File: config.mk
export PLATFORM = ihp-sg13g2
export DESIGN_NAME = random_delay
export DESIGN_NICKNAME = d
export VERILOG_FILES = /design/src/rtl/reaction_pkg.sv /design/src/rtl/lfsr_gen.sv /design/src/rtl/random_delay.sv
export SDC_FILE = /design/constraint.sdc
export NUM_CORES = 1
export LEC_CHECK = 0
export BUFFER_PORTS_ARGS = -buffer_cell sg13g2_buf_2
export CORE_UTILIZATION = 32
export CTS_CLUSTER_DIAMETER = 50
export CTS_CLUSTER_SIZE = 8
export DETAILED_ROUTE_END_ITERATION = 10
export GPL_ROUTABILITY_DRIVEN = 0
export SLEW_MARGIN = 10
export SYNTH_ARGS = -nofsm -noshare
export SYNTH_HDL_FRONTEND = slang
export SYNTH_SLANG_ARGS = --single-unit
export TNS_END_PERCENT = 50
File: constraint.sdc
create_clock -name clk -period 1.28 [get_ports clk]
set_input_delay 0.128 -clock clk [delete_from_list [all_inputs] [get_ports clk]]
set_output_delay 0.128 -clock clk [all_outputs]
set_load 0.01 [all_outputs]
File: src/rtl/reaction_pkg.sv
// Shared types and constants for the reaction-timer hold-off logic.
// The LFSR step function lives here so the generator and any checker agree.
package reaction_pkg;

    localparam int LFSR_W = 7;

    localparam logic [LFSR_W-1:0] LFSR_SEED = 7'h01;
    localparam logic [LFSR_W-1:0] LFSR_TAPS = 7'b1100000;

    typedef enum logic [1:0] {
        IDLE = 2'd0,
        RUN  = 2'd1,
        DONE = 2'd2
    } state_t;

    // Fibonacci step, shift left, parity of tapped bits into bit 0.
    function automatic logic [LFSR_W-1:0] lfsr_next(
        input logic [LFSR_W-1:0] v
    );
        if (v == '0)
            return LFSR_SEED;
        return {v[LFSR_W-2:0], ^(v & LFSR_TAPS)};
    endfunction

endpackage

File: src/rtl/lfsr_gen.sv
// Free-running x^7+x^6+1 LFSR, advanced only while en is high.
// An all-zero state recovers to the seed on the next step.
module lfsr_gen
    import reaction_pkg::*;
(
    input  logic              clk,
    input  logic              rst_n,
    input  logic              en,
    output logic [LFSR_W-1:0] q
);

    always_ff @(posedge clk or negedge rst_n) begin
        if (!rst_n)
            q <= LFSR_SEED;
        else if (en)
            q <= lfsr_next(q);
    end

endmodule

File: src/rtl/random_delay.sv
// Random hold-off timer: captures the LFSR on start_delay and
// pulses time_out once after lfsr*DELAY_UNIT_MS milliseconds.
module random_delay
    import reaction_pkg::*;
#(
    parameter int MS_DIV        = 50000,
    parameter int DELAY_UNIT_MS = 16
)
(
    input  logic              clk,
    input  logic              rst_n,
    input  logic              en_lfsr,
    input  logic              start_delay,
    output logic              time_out,
    output logic              busy,
    output logic [LFSR_W-1:0] delay_val
);

    localparam int PW = (MS_DIV > 1) ? $clog2(MS_DIV) : 1;
    localparam int UW = (DELAY_UNIT_MS > 1) ? $clog2(DELAY_UNIT_MS) : 1;

    localparam logic [PW-1:0] PRE_MAX  = PW'(MS_DIV - 1);
    localparam logic [UW-1:0] UNIT_MAX = UW'(DELAY_UNIT_MS - 1);
    localparam logic [LFSR_W-1:0] ONE  = LFSR_W'(1);

    logic [LFSR_W-1:0] lfsr_q;
    logic [LFSR_W-1:0] remaining;
    logic [PW-1:0]     prescaler;
    logic [UW-1:0]     unit_ms;
    state_t            state;

    lfsr_gen u_lfsr (
        .clk   (clk),
        .rst_n (rst_n),
        .en    (en_lfsr),
        .q     (lfsr_q)
    );

    always_ff @(posedge clk or negedge rst_n) begin
        if (!rst_n) begin
            state     <= IDLE;
            delay_val <= '0;
            remaining <= '0;
            prescaler <= '0;
            unit_ms   <= '0;
            time_out  <= 1'b0;
            busy      <= 1'b0;
        end else begin
            unique case (state)
                IDLE: begin
                    time_out <= 1'b0;
                    if (start_delay) begin
                        delay_val <= lfsr_q;
                        remaining <= lfsr_q;
                        prescaler <= '0;
                        unit_ms   <= '0;
                        busy      <= 1'b1;
                        state     <= RUN;
                    end
                end
                RUN: begin
                    // A dropped request wins over a same-cycle expiry.
                    if (!start_delay) begin
                        prescaler <= '0;
                        unit_ms   <= '0;
                        remaining <= '0;
                        busy      <= 1'b0;
                        state     <= IDLE;
                    end else if (prescaler == PRE_MAX) begin
                        prescaler <= '0;
                        if (unit_ms == UNIT_MAX) begin
                            unit_ms   <= '0;
                            remaining <= remaining - ONE;
                            if (remaining == ONE) begin
                                time_out <= 1'b1;
                                busy     <= 1'b0;
                                state    <= DONE;
                            end
                        end else begin
                            unit_ms <= unit_ms + 1'b1;
                        end
                    end else begin
                        prescaler <= prescaler + 1'b1;
                    end
                end
                DONE: begin
                    time_out <= 1'b0;
                    if (!start_delay)
                        state <= IDLE;
                end
                default: state <= IDLE;
            endcase
        end
    end

endmodule

File: ihp-sg13g2_excerpts/config.mk
# From ihp-sg13g2/config.mk (excerpt)
# A value set with ?= is a default, which the design's own settings replace.
export DONT_USE_CELLS += \
sg13g2_lgcp_1 \
sg13g2_sighold \
sg13g2_slgcp_1 \
sg13g2_dfrbp_2
export MIN_ROUTING_LAYER    ?= Metal2
export MAX_ROUTING_LAYER    ?= Metal5
File: ihp-sg13g2_excerpts/tech.lef
# From ihp-sg13g2/lef/sg13g2_tech.lef (excerpt)
LAYER Metal2
  TYPE ROUTING ;
  DIRECTION VERTICAL ;
  PITCH 0.48 ;
  WIDTH 0.20 ;
END Metal2
LAYER Metal3
  TYPE ROUTING ;
  DIRECTION HORIZONTAL ;
  PITCH 0.42 ;
  WIDTH 0.20 ;
END Metal3
LAYER Metal4
  TYPE ROUTING ;
  DIRECTION VERTICAL ;
  PITCH 0.48 ;
  WIDTH 0.20 ;
END Metal4
LAYER Metal5
  TYPE ROUTING ;
  DIRECTION HORIZONTAL ;
  PITCH 0.42 ;
  WIDTH 0.20 ;
END Metal5
# From ihp-sg13g2/lef/sg13g2_stdcell.lef (excerpt)
SITE CoreSite
  CLASS CORE ;
  SIZE 0.48 BY 3.78 ;
END CoreSite
File: ihp-sg13g2_excerpts/setRC.tcl
# From ihp-sg13g2/setRC.tcl (excerpt)
# kohm/um and pF/um, for estimates until the routed wires are extracted.
set_layer_rc -layer Metal2 -resistance 2.53519E-03 -capacitance 1.69121E-04
set_layer_rc -layer Metal3 -resistance 1.54329E-03 -capacitance 1.82832E-04
set_layer_rc -layer Metal4 -resistance 6.31424E-04 -capacitance 1.66454E-04
set_layer_rc -layer Metal5 -resistance 6.84051E-04 -capacitance 8.57431E-05
set_wire_rc -signal -resistance 2.07259E-03 -capacitance 1.73072E-04
set_wire_rc -clock -resistance 2.48603E-03 -capacitance 1.44812E-04
File: ihp-sg13g2_excerpts/cells.lib
/* An excerpt, not the whole library; the values are those that the flow read. It holds, for a
   selection of cell families, the type with the most instances after synthesis. It also covers part
   of the worst setup path after synthesis. Delay tables are given for some arcs of that path. The
   other tables are samples, cut to their first index points. Everything else is left out. */
/* ihp-sg13g2/lib/sg13g2_stdcell_typ_1p20V_25C.lib */
library (sg13g2_stdcell_typ_1p20V_25C) {
  delay_model : table_lookup;
  capacitive_load_unit (1,pf);
  leakage_power_unit : "1pW";
  time_unit : "1ns";
  voltage_unit : "1V";
  nom_temperature : 25;
  nom_voltage : 1.2;
  operating_conditions (sg13g2_stdcell_typ_1p20V_25C) {
    process : 1;
    temperature : 25;
    voltage : 1.2;
  }
  power_lut_template (POWER_7x7ds1) {
    variable_1 : input_transition_time;
    variable_2 : total_output_net_capacitance;
  }
  lu_table_template (TIMING_DELAY_7x7ds1) {
    variable_1 : input_net_transition;
    variable_2 : total_output_net_capacitance;
  }
  power_lut_template (passive_POWER_7x1ds1) {
    variable_1 : input_transition_time;
  }
  cell (sg13g2_a21oi_1) {
    area : 9.072;
    cell_leakage_power : 114.477;
    pin (Y) {
      direction : "output";
      function : "!((A1*A2)+B1)";
    }
    pin (A1) {
      direction : "input";
      capacitance : 0.00301392;
    }
    pin (A2) {
      direction : "input";
      capacitance : 0.00304949;
    }
    pin (B1) {
      direction : "input";
      capacitance : 0.00287829;
    }
  }
  cell (sg13g2_dfrbpq_1) {
    area : 48.9888;
    cell_leakage_power : 510.516;
    pin (Q) {
      direction : "output";
      function : "IQ";
    }
    pin (CLK) {
      direction : "input";
      capacitance : 0.00276968;
      internal_power () {
        rise_power (passive_POWER_7x1ds1) {
          index_1 ("0.0186, 0.0966, 0.174");
          values ( \
            "0.0110468, 0.0106605, 0.0106869" \
          );
        }
      }
    }
    pin (D) {
      direction : "input";
      capacitance : 0.00141962;
    }
    pin (RESET_B) {
      direction : "input";
      capacitance : 0.00508666;
    }
    ff (IQ,IQN) {
      clear : "RESET_B'";
      clocked_on : "CLK";
      next_state : "D";
    }
  }
  cell (sg13g2_nand2_1) {
    area : 7.2576;
    cell_leakage_power : 81.2456;
    pin (Y) {
      direction : "output";
      function : "!(A*B)";
    }
    pin (A) {
      direction : "input";
      capacitance : 0.00288593;
    }
    pin (B) {
      direction : "input";
      capacitance : 0.00297812;
    }
  }
  cell (sg13g2_nand4_1) {
    area : 10.8864;
    pin (Y) {
      direction : "output";
      function : "!(A*B*C*D)";
      timing () {
        related_pin : "B";
        timing_sense : negative_unate;
        timing_type : combinational;
        cell_fall (TIMING_DELAY_7x7ds1) {
          index_1 ("0.0186, 0.0966, 0.174, 0.3294, 0.6408, 1.263, 2.5074");
          index_2 ("0.001, 0.0234, 0.039, 0.0648, 0.108, 0.18, 0.3");
          values ( \
            "0.0712232, 0.249198, 0.371532, 0.573904, 0.912287, 1.4768, 2.41725", \
            "0.0971045, 0.281225, 0.404159, 0.607289, 0.945852, 1.51009, 2.45048", \
            "0.115536, 0.311595, 0.435433, 0.638403, 0.97753, 1.54208, 2.48256", \
            "0.142168, 0.366828, 0.495835, 0.701153, 1.0408, 1.60588, 2.54714", \
            "0.179651, 0.458491, 0.602686, 0.821321, 1.16821, 1.73442, 2.67545", \
            "0.235331, 0.597597, 0.774187, 1.02576, 1.4034, 1.98936, 2.93715", \
            "0.322433, 0.80121, 1.02814, 1.34115, 1.78887, 2.44142, 3.4374" \
          );
        }
      }
    }
    pin (A) {
      direction : "input";
      capacitance : 0.00287103;
    }
    pin (B) {
      direction : "input";
      capacitance : 0.00301034;
    }
    pin (C) {
      direction : "input";
      capacitance : 0.00302907;
    }
    pin (D) {
      direction : "input";
      capacitance : 0.00299934;
    }
  }
  cell (sg13g2_nor3_1) {
    area : 9.072;
    cell_leakage_power : 95.0841;
    pin (Y) {
      direction : "output";
      function : "!(A+B+C)";
    }
    pin (A) {
      direction : "input";
      capacitance : 0.00301098;
    }
    pin (B) {
      direction : "input";
      capacitance : 0.00302226;
    }
    pin (C) {
      direction : "input";
      capacitance : 0.00289876;
    }
  }
  cell (sg13g2_nor4_2) {
    area : 21.7728;
    pin (Y) {
      direction : "output";
      function : "!(A+B+C+D)";
      timing () {
        related_pin : "B";
        timing_sense : negative_unate;
        timing_type : combinational;
        cell_rise (TIMING_DELAY_7x7ds1) {
          index_1 ("0.0186, 0.0966, 0.174, 0.3294, 0.6408, 1.263, 2.5074");
          index_2 ("0.001, 0.0468, 0.078, 0.1296, 0.216, 0.36, 0.6");
          values ( \
            "0.106402, 0.381209, 0.565723, 0.870422, 1.38039, 2.23012, 3.64633", \
            "0.131772, 0.407908, 0.592791, 0.898184, 1.40872, 2.25888, 3.6756", \
            "0.148284, 0.429142, 0.614416, 0.91995, 1.43094, 2.28123, 3.69725", \
            "0.171035, 0.469407, 0.655678, 0.961455, 1.47611, 2.32276, 3.73989", \
            "0.198486, 0.541047, 0.735455, 1.04524, 1.55715, 2.40812, 3.82583", \
            "0.229612, 0.652975, 0.869757, 1.19948, 1.724, 2.5772, 3.99471", \
            "0.283305, 0.82364, 1.08197, 1.45514, 2.02385, 2.90841, 4.33699" \
          );
        }
      }
    }
    pin (A) {
      direction : "input";
      capacitance : 0.00575888;
    }
    pin (B) {
      direction : "input";
      capacitance : 0.00571716;
    }
    pin (C) {
      direction : "input";
      capacitance : 0.00567206;
    }
    pin (D) {
      direction : "input";
      capacitance : 0.00553397;
    }
  }
  cell (sg13g2_o21ai_1) {
    area : 9.072;
    cell_leakage_power : 126.64;
    pin (Y) {
      direction : "output";
      function : "!((A1+A2)*B1)";
      internal_power () {
        related_pin : "B1";
        rise_power (POWER_7x7ds1) {
          index_1 ("0.0186, 0.0966, 0.174");
          index_2 ("0.001, 0.0234, 0.039");
          values ( \
            "0.00172614, 0.00224959, 0.00224182", \
            "0.00156982, 0.00200902, 0.00204874", \
            "0.00172095, 0.00186158, 0.00200056" \
          );
        }
      }
    }
    pin (A1) {
      direction : "input";
      capacitance : 0.00337155;
    }
    pin (A2) {
      direction : "input";
      capacitance : 0.0033406;
    }
    pin (B1) {
      direction : "input";
      capacitance : 0.00320963;
    }
  }
}
== After elaboration in Yosys (flattened, before gate mapping) ==
Cells that the tools add are included.
W data, S select, Z words.

* Word-level logic and storage cells: 74
* Input port bits: 4
* Bits in registers: 45

* Reduce and logical (&&, ||, !) cells: 13
* $add $sub $neg: 3
* Equal/unequal tests: 14
* Multiplexer cells: 36

{| class="wikitable"
|+ Operators with widths
! cell !! number
|-
| $mux W16 || 3
|-
| $mux W7 || 6
|-
| $pmux W16 S2 || 1
|-
| $add A16 B1 Y16 const B || 1
|-
| $eq A16 B16 Y1 const B || 1
|-
| $mux W4 || 4
|-
| $reduce_and A5 Y1 || 3
|-
| $pmux W7 S2 || 1
|-
| $mux W2 || 6
|-
| $ne A2 B2 Y1 const B || 6
|-
| $mux W1 || 11
|-
| $ne A3 B3 Y1 const B || 3
|-
| $pmux W4 S2 || 1
|-
| $eq A7 B1 Y1 const B || 1
|-
| $logic_not A7 Y1 || 1
|-
| $reduce_xor A7 Y1 || 1
|-
| $sub A7 B1 Y7 const B || 1
|-
| $pmux W2 S3 || 1
|-
| $add A4 B1 Y4 const B || 1
|-
| $eq A4 B4 Y1 const B || 1
|-
| $pmux W1 S2 || 2
|-
| $reduce_and A2 Y1 || 2
|-
| $reduce_and A4 Y1 || 1
|-
| $reduce_bool A2 Y1 || 2
|-
| 5 further kinds || 5
|}

== Depth between registers and ports, before layout ==
* Depth after elaboration: 6
* Mapped depth: 7
* Depth with buffers taken out: 5

== Modules after synthesis ==
From an unflattened synthesis, not the netlist that was laid out.

* Cells, all modules: 265
* Area, all modules: 4485.0 um^2

{| class="wikitable"
|+ Modules (own cells, without submodules)
! module !! cells each !! instances !! sequential area each (um^2) !! area an instance (um^2)
|-
| random_delay || 244 || 1 || 1861.6 || 3908.0
|-
| lfsr_gen || 21 || 1 || 342.9 || 577.0
|}

== Worst setup path after synthesis ==
OpenSTA, ideal clock, no wires.

* Path kind: flip-flop to flip-flop
* Start point: reg prescaler[1]
* End point: reg prescaler[15]
* Path slack: -0.001 ns
* Arrival: 1.162 ns
* Data required time: 1.161 ns
* Library setup time: 0.119 ns
* Stages on the path, launching flop included: 6
* Path buffers: 0
* Cell sequence: dfrbpq_1 -> nand4_1 -> nor4_2 -> nand4_1 -> a21o_1 -> a21o_1

* Word-level cells in the longest chain between the ends: 4
* Elaborated cells between the ends (all ways): 5

{| class="wikitable"
|+ RTL lines
! element !! RTL line !! text
|-
| start: declaration || random_delay.sv:28 || <nowiki>logic [PW-1:0] prescaler;</nowiki>
|-
| start signal: assignment || random_delay.sv:83 || <nowiki>prescaler <= prescaler + 1'b1;</nowiki>
|-
| $add A16 B1 Y16 / $eq A16 B16 Y1 (equally long branches) || random_delay.sv:83, random_delay.sv:69 ||
|-
| $mux W16 * || random_delay.sv:69 || <nowiki>end else if (prescaler == PRE_MAX) begin</nowiki>
|-
| $mux W16 * || random_delay.sv:63 || <nowiki>if (!start_delay) begin</nowiki>
|-
| $pmux W16 S2 * || random_delay.sv:49 || <nowiki>unique case (state)</nowiki>
|}

Mark *: on every way between the ends. The rest lies on a longest branch, timed or not.
A chain may end at the register's enable or synchronous reset.

== Final worst setup path ==
* Start point: reg prescaler[7]
* End point: reg prescaler[15]

The elaborated chain is that of the path after synthesis.

== The excerpt's cells in the synthesized netlist ==
{| class="wikitable"
|+ Cells by type
! library cell !! number !! total area (um^2)
|-
| dfrbpq_1 || 45 || 2204.5
|-
| o21ai_1 || 38 || 344.7
|-
| nand2_1 || 22 || 159.7
|-
| a21oi_1 || 18 || 163.3
|-
| nor3_1 || 14 || 127.0
|-
| nand4_1 || 10 || 108.9
|-
| nor4_2 || 1 || 21.8
|-
| types not in the excerpt (19) || 99 || 1045.1
|-
| all cells || 247 || 4174.9
|}

== Slew, load and delay along the worst setup path after synthesis ==
OpenSTA, ideal clock, no wires.

* Path kind: flip-flop to flip-flop
* Clock arrival at the launching flip-flop: 0.0000 ns

{| class="wikitable"
|+ Arcs
! library cell !! timing arc !! edge in and out !! input slew (ns) !! load (pF) !! arc delay (ns) !! output arrival (ns)
|-
| dfrbpq_1 || CLK to Q || rise to rise || 0.0000 || 0.0217 || 0.2076 || 0.2076
|-
| nand4_1 || B to Y || rise to fall || 0.0967 || 0.0207 || 0.2591 || 0.4667
|-
| nor4_2 || B to Y || fall to rise || 0.2582 || 0.0188 || 0.2736 || 0.7403
|-
| nand4_1 || D to Y || rise to fall || 0.2302 || 0.0056 || 0.1752 || 0.9155
|-
| a21o_1 || A2 to X || fall to fall || 0.1107 || 0.0028 || 0.1409 || 1.0564
|-
| a21o_1 || A2 to X || fall to fall || 0.0278 || 0.0014 || 0.1055 || 1.1619
|}

* Arrival: 1.1619 ns
* Data required time: 1.1611 ns
* Path slack: -0.0008 ns

==> results.tsv <==
stage	metric	value	unit
outcome	status	finished, final reports clean	
cells_and_area	final_cells	306	
synthesis	ys_seq_area_share	52.8	%
cells_and_area	n_antenna_cell	0	
cts	clockBufferDepth	2	
drt	drc	0	
sta	fmax	837	MHz
cts	root_buffer	buf_4	
power	combPwrFrac	14.3	%
power	switchingPower	0.707	mW
cells_and_area	area_growth	12.9	%
sta	rsz0062_at_grt	true	
power	clkPwrFrac	16.2	%
drt	via_count	1950	
synthesis	synth_seq_cells	45	
sta	relSlewSlack	89.0	%
run	maxCapViolations	0	
global_route	grt_pass1_vias	1929	
global_route	grt_pass1_wl	11.5	mm
synthesis	syn_inst	247	
synthesis	synthesis.nets	251	
sta	fin_crit_sh	93.3	%
floorplan	nWellTaps	0	
sta	final.min_clock_period	1.19	ns
sta	fin_worst_skew	0.00792	ns
setup_path	reg2reg_depth	6	
setup_path	start_kind	register	
synthesis	ys_types	26	
cells_and_area	layout_commonest_cell	dfrbpq_1	
cells_and_area	drive_gt1_share	11.1	%
global_route	grt_max_degree	9	
sta	final-setup-viol-count	0	
power	peakVddDrop	5840	uV
setup_path	crit_path_end_kind	register	
floorplan	fp.dieH	149	um
floorplan	die_w	149	um
cts	clkSinkCount	45	
cts	clkLatencyLatePin	0.23	ns
setup_path	crit_type	register to register	
sta	holdWs	0.0986	ns
power	seqPwrFrac	69.5	%
cts	path_clk_slew	0.05	ns
placed_design	dpl.cell_count	293	
drt	routed_wl	7.03	mm
hold_path	hold_class	primary input to register	
power	intPower	2.80	mW
power	p_leak	505	nW
power	cellPowerDensity	744	mW/mm^2
floorplan	rows	29	
floorplan	die_area	0.0223	mm^2
sta	hold_violations	0	
hold_path	hold_depth	3	
global_route	grt.overflow.total	0	
floorplan	initial_core_util	33.5	%
placed_design	io_buffer_count	12	
drt	avgViaCountPerCell	6.37	
placed_design	pre_cts_slack	0.0592	ns
synthesis	synth-warning-count	1	
sta	final.setup.worst_slack	0.0856	ns
cells_and_area	final_core_util	37.8	%
drt	drt_pass1_iterations	4	
global_route	grt_antenna_before_repair	0	
global_route	track_usage	4.56	%
setup_path	critical_path_arrival	1.31	ns
synthesis	syn_area_per_cell	16.9	um^2
cts	cts_tree	built	
floorplan	core-area	0.0125	mm^2
synthesis	ys.flop_type	dfrbpq_1	
drt	ant_nets	0	
drt	drt_first_iter_violations	120	
setup_path	required	1.39	ns
power	power	3.51	mW
cts	h-tree-depth	3	
drt	wl_per_cell	23.0	um
synthesis	syn_area	0.00417	mm^2
cells_and_area	layout.cells.most_common_list	dfrbpq_1, o21ai_1, buf_1, nand2_1	
power	switching_share	20.2	%
cts	cts_buffers	9	
sta	slew_viol_final	0	
sta	drv_fanout	0	
sta	worst_pin_slew	0.276	ns
setup_path	cp_max_fo	3	
floorplan	boundaryPins	13	
cells_and_area	nets	309	
placed_design	place_hpwl	5.31	mm
power by group through the flow:
stage / registers [mW] / clock network, mW / logic (mW)
finish: 2.44 / 0.568 / 0.501
global placement: 2.46 / 0 / 0.497
detailed placement: 2.47 / 0 / 0.503
floorplan: 2.44 / 0 / 0.296
global route: 2.47 / 0.651 / 0.565
CTS: 2.44 / 0.597 / 0.508
through the flow:
stage          instance area (um^2)  TNS, ns
3_5_place_dp                   4540        0
6_report                       4710        0
5_1_grt                        4710  -0.0220
3_3_place_gp                   4540        0
4_1_cts                        4680        0
2_1_floorplan                  4170        0
cells by family after synthesis:
kind of cell	count (synthesis)	synth area share [%]
and+or+nand+nor	102	22.9
AOI/OAI and AO/OA	68	15.9
DFF	45	52.8
buffers and inverters	20	3.09
muxes	12	5.22
cell usage after synthesis (all sizes together) (3+ instances only):
library cell,count,share of area [%]
nand2b,3,0.65
nor4,6,1.8
nor2,13,2.3
and2,4,0.87
nand3,13,2.8
or2,3,0.65
o21ai,38,8.3
nand2,22,3.8
a21o,9,2.7
inv,11,1.4
a21oi,18,3.9
dfrbpq,45,53
a221oi,3,1.0
nand4,10,2.6
nor3,14,3.0
and4,3,1.0
buf,9,1.7
mux2,12,5.2
nand3b,4,1.2
worst max-delay path: stages (launching register included):
cell and delay (ns):
dfrbpq_1 0.20, buf_1 0.11, nand3_1 0.15, nor4_2 0.18
nand4_1 0.17, a21o_1 0.15, a21o_1 0.11
sequential cells by signal, summed over array words and instances, names as in the netlist:
| register | cells |
|---|---|
| prescaler | 16 |
| delay_val | 7 |
| state | 2 |
| u_lfsr.q | 7 |
| remaining | 7 |
| time_out | 1 |
| busy | 1 |
| unit_ms | 4 |
worst paths after layout:
check | slack (ns) | startpoint | to
worst max-delay path | 0.09 | prescaler[7] | prescaler[15]
worst min-delay path | 0.1 | start_delay | state[0]
worst max register to register | 0.09 | prescaler[7] | prescaler[15]
worst min register to register | 0.29 | time_out | time_out
max in group asynchronous | 0.77 | rst_n | prescaler[1]
min in group asynchronous | 0.13 | rst_n | delay_val[6]
final cells by class:
type | instances | area [um^2]
Sequential cell | 45 | 2200
Timing Repair Buffer | 56 | 446
Multi-Input combinational cell | 182 | 1850
Fill cell | 785 | 7760
Clock inverter | 3 | 16.3
Clock buffer | 9 | 131
Inverter | 11 | 59.9
what timing repair did:
| action | in CTS | in global routing |
|---|---|---|
| setup endpoints to repair | 0 | 12 |
| endpoints found under the hold margin | 0 | 0 |
| hold buffers | 0 | 0 |
| setup buffers | 0 | 1 |
| resized for setup | 0 | 5 |
per-layer routing:
| metal | vias up | wire (um) | global-route usage (%) |
|---|---|---|---|
| Metal5 | - | 24 | 0 |
| Metal4 | 2 | 204 | 0 |
| Metal3 | 41 | 2990 | 7.05 |
| Metal2 | 854 | 3810 | 11.7 |
| Metal1 | 1053 | - | - |
(Power assumes the default switching activity.)
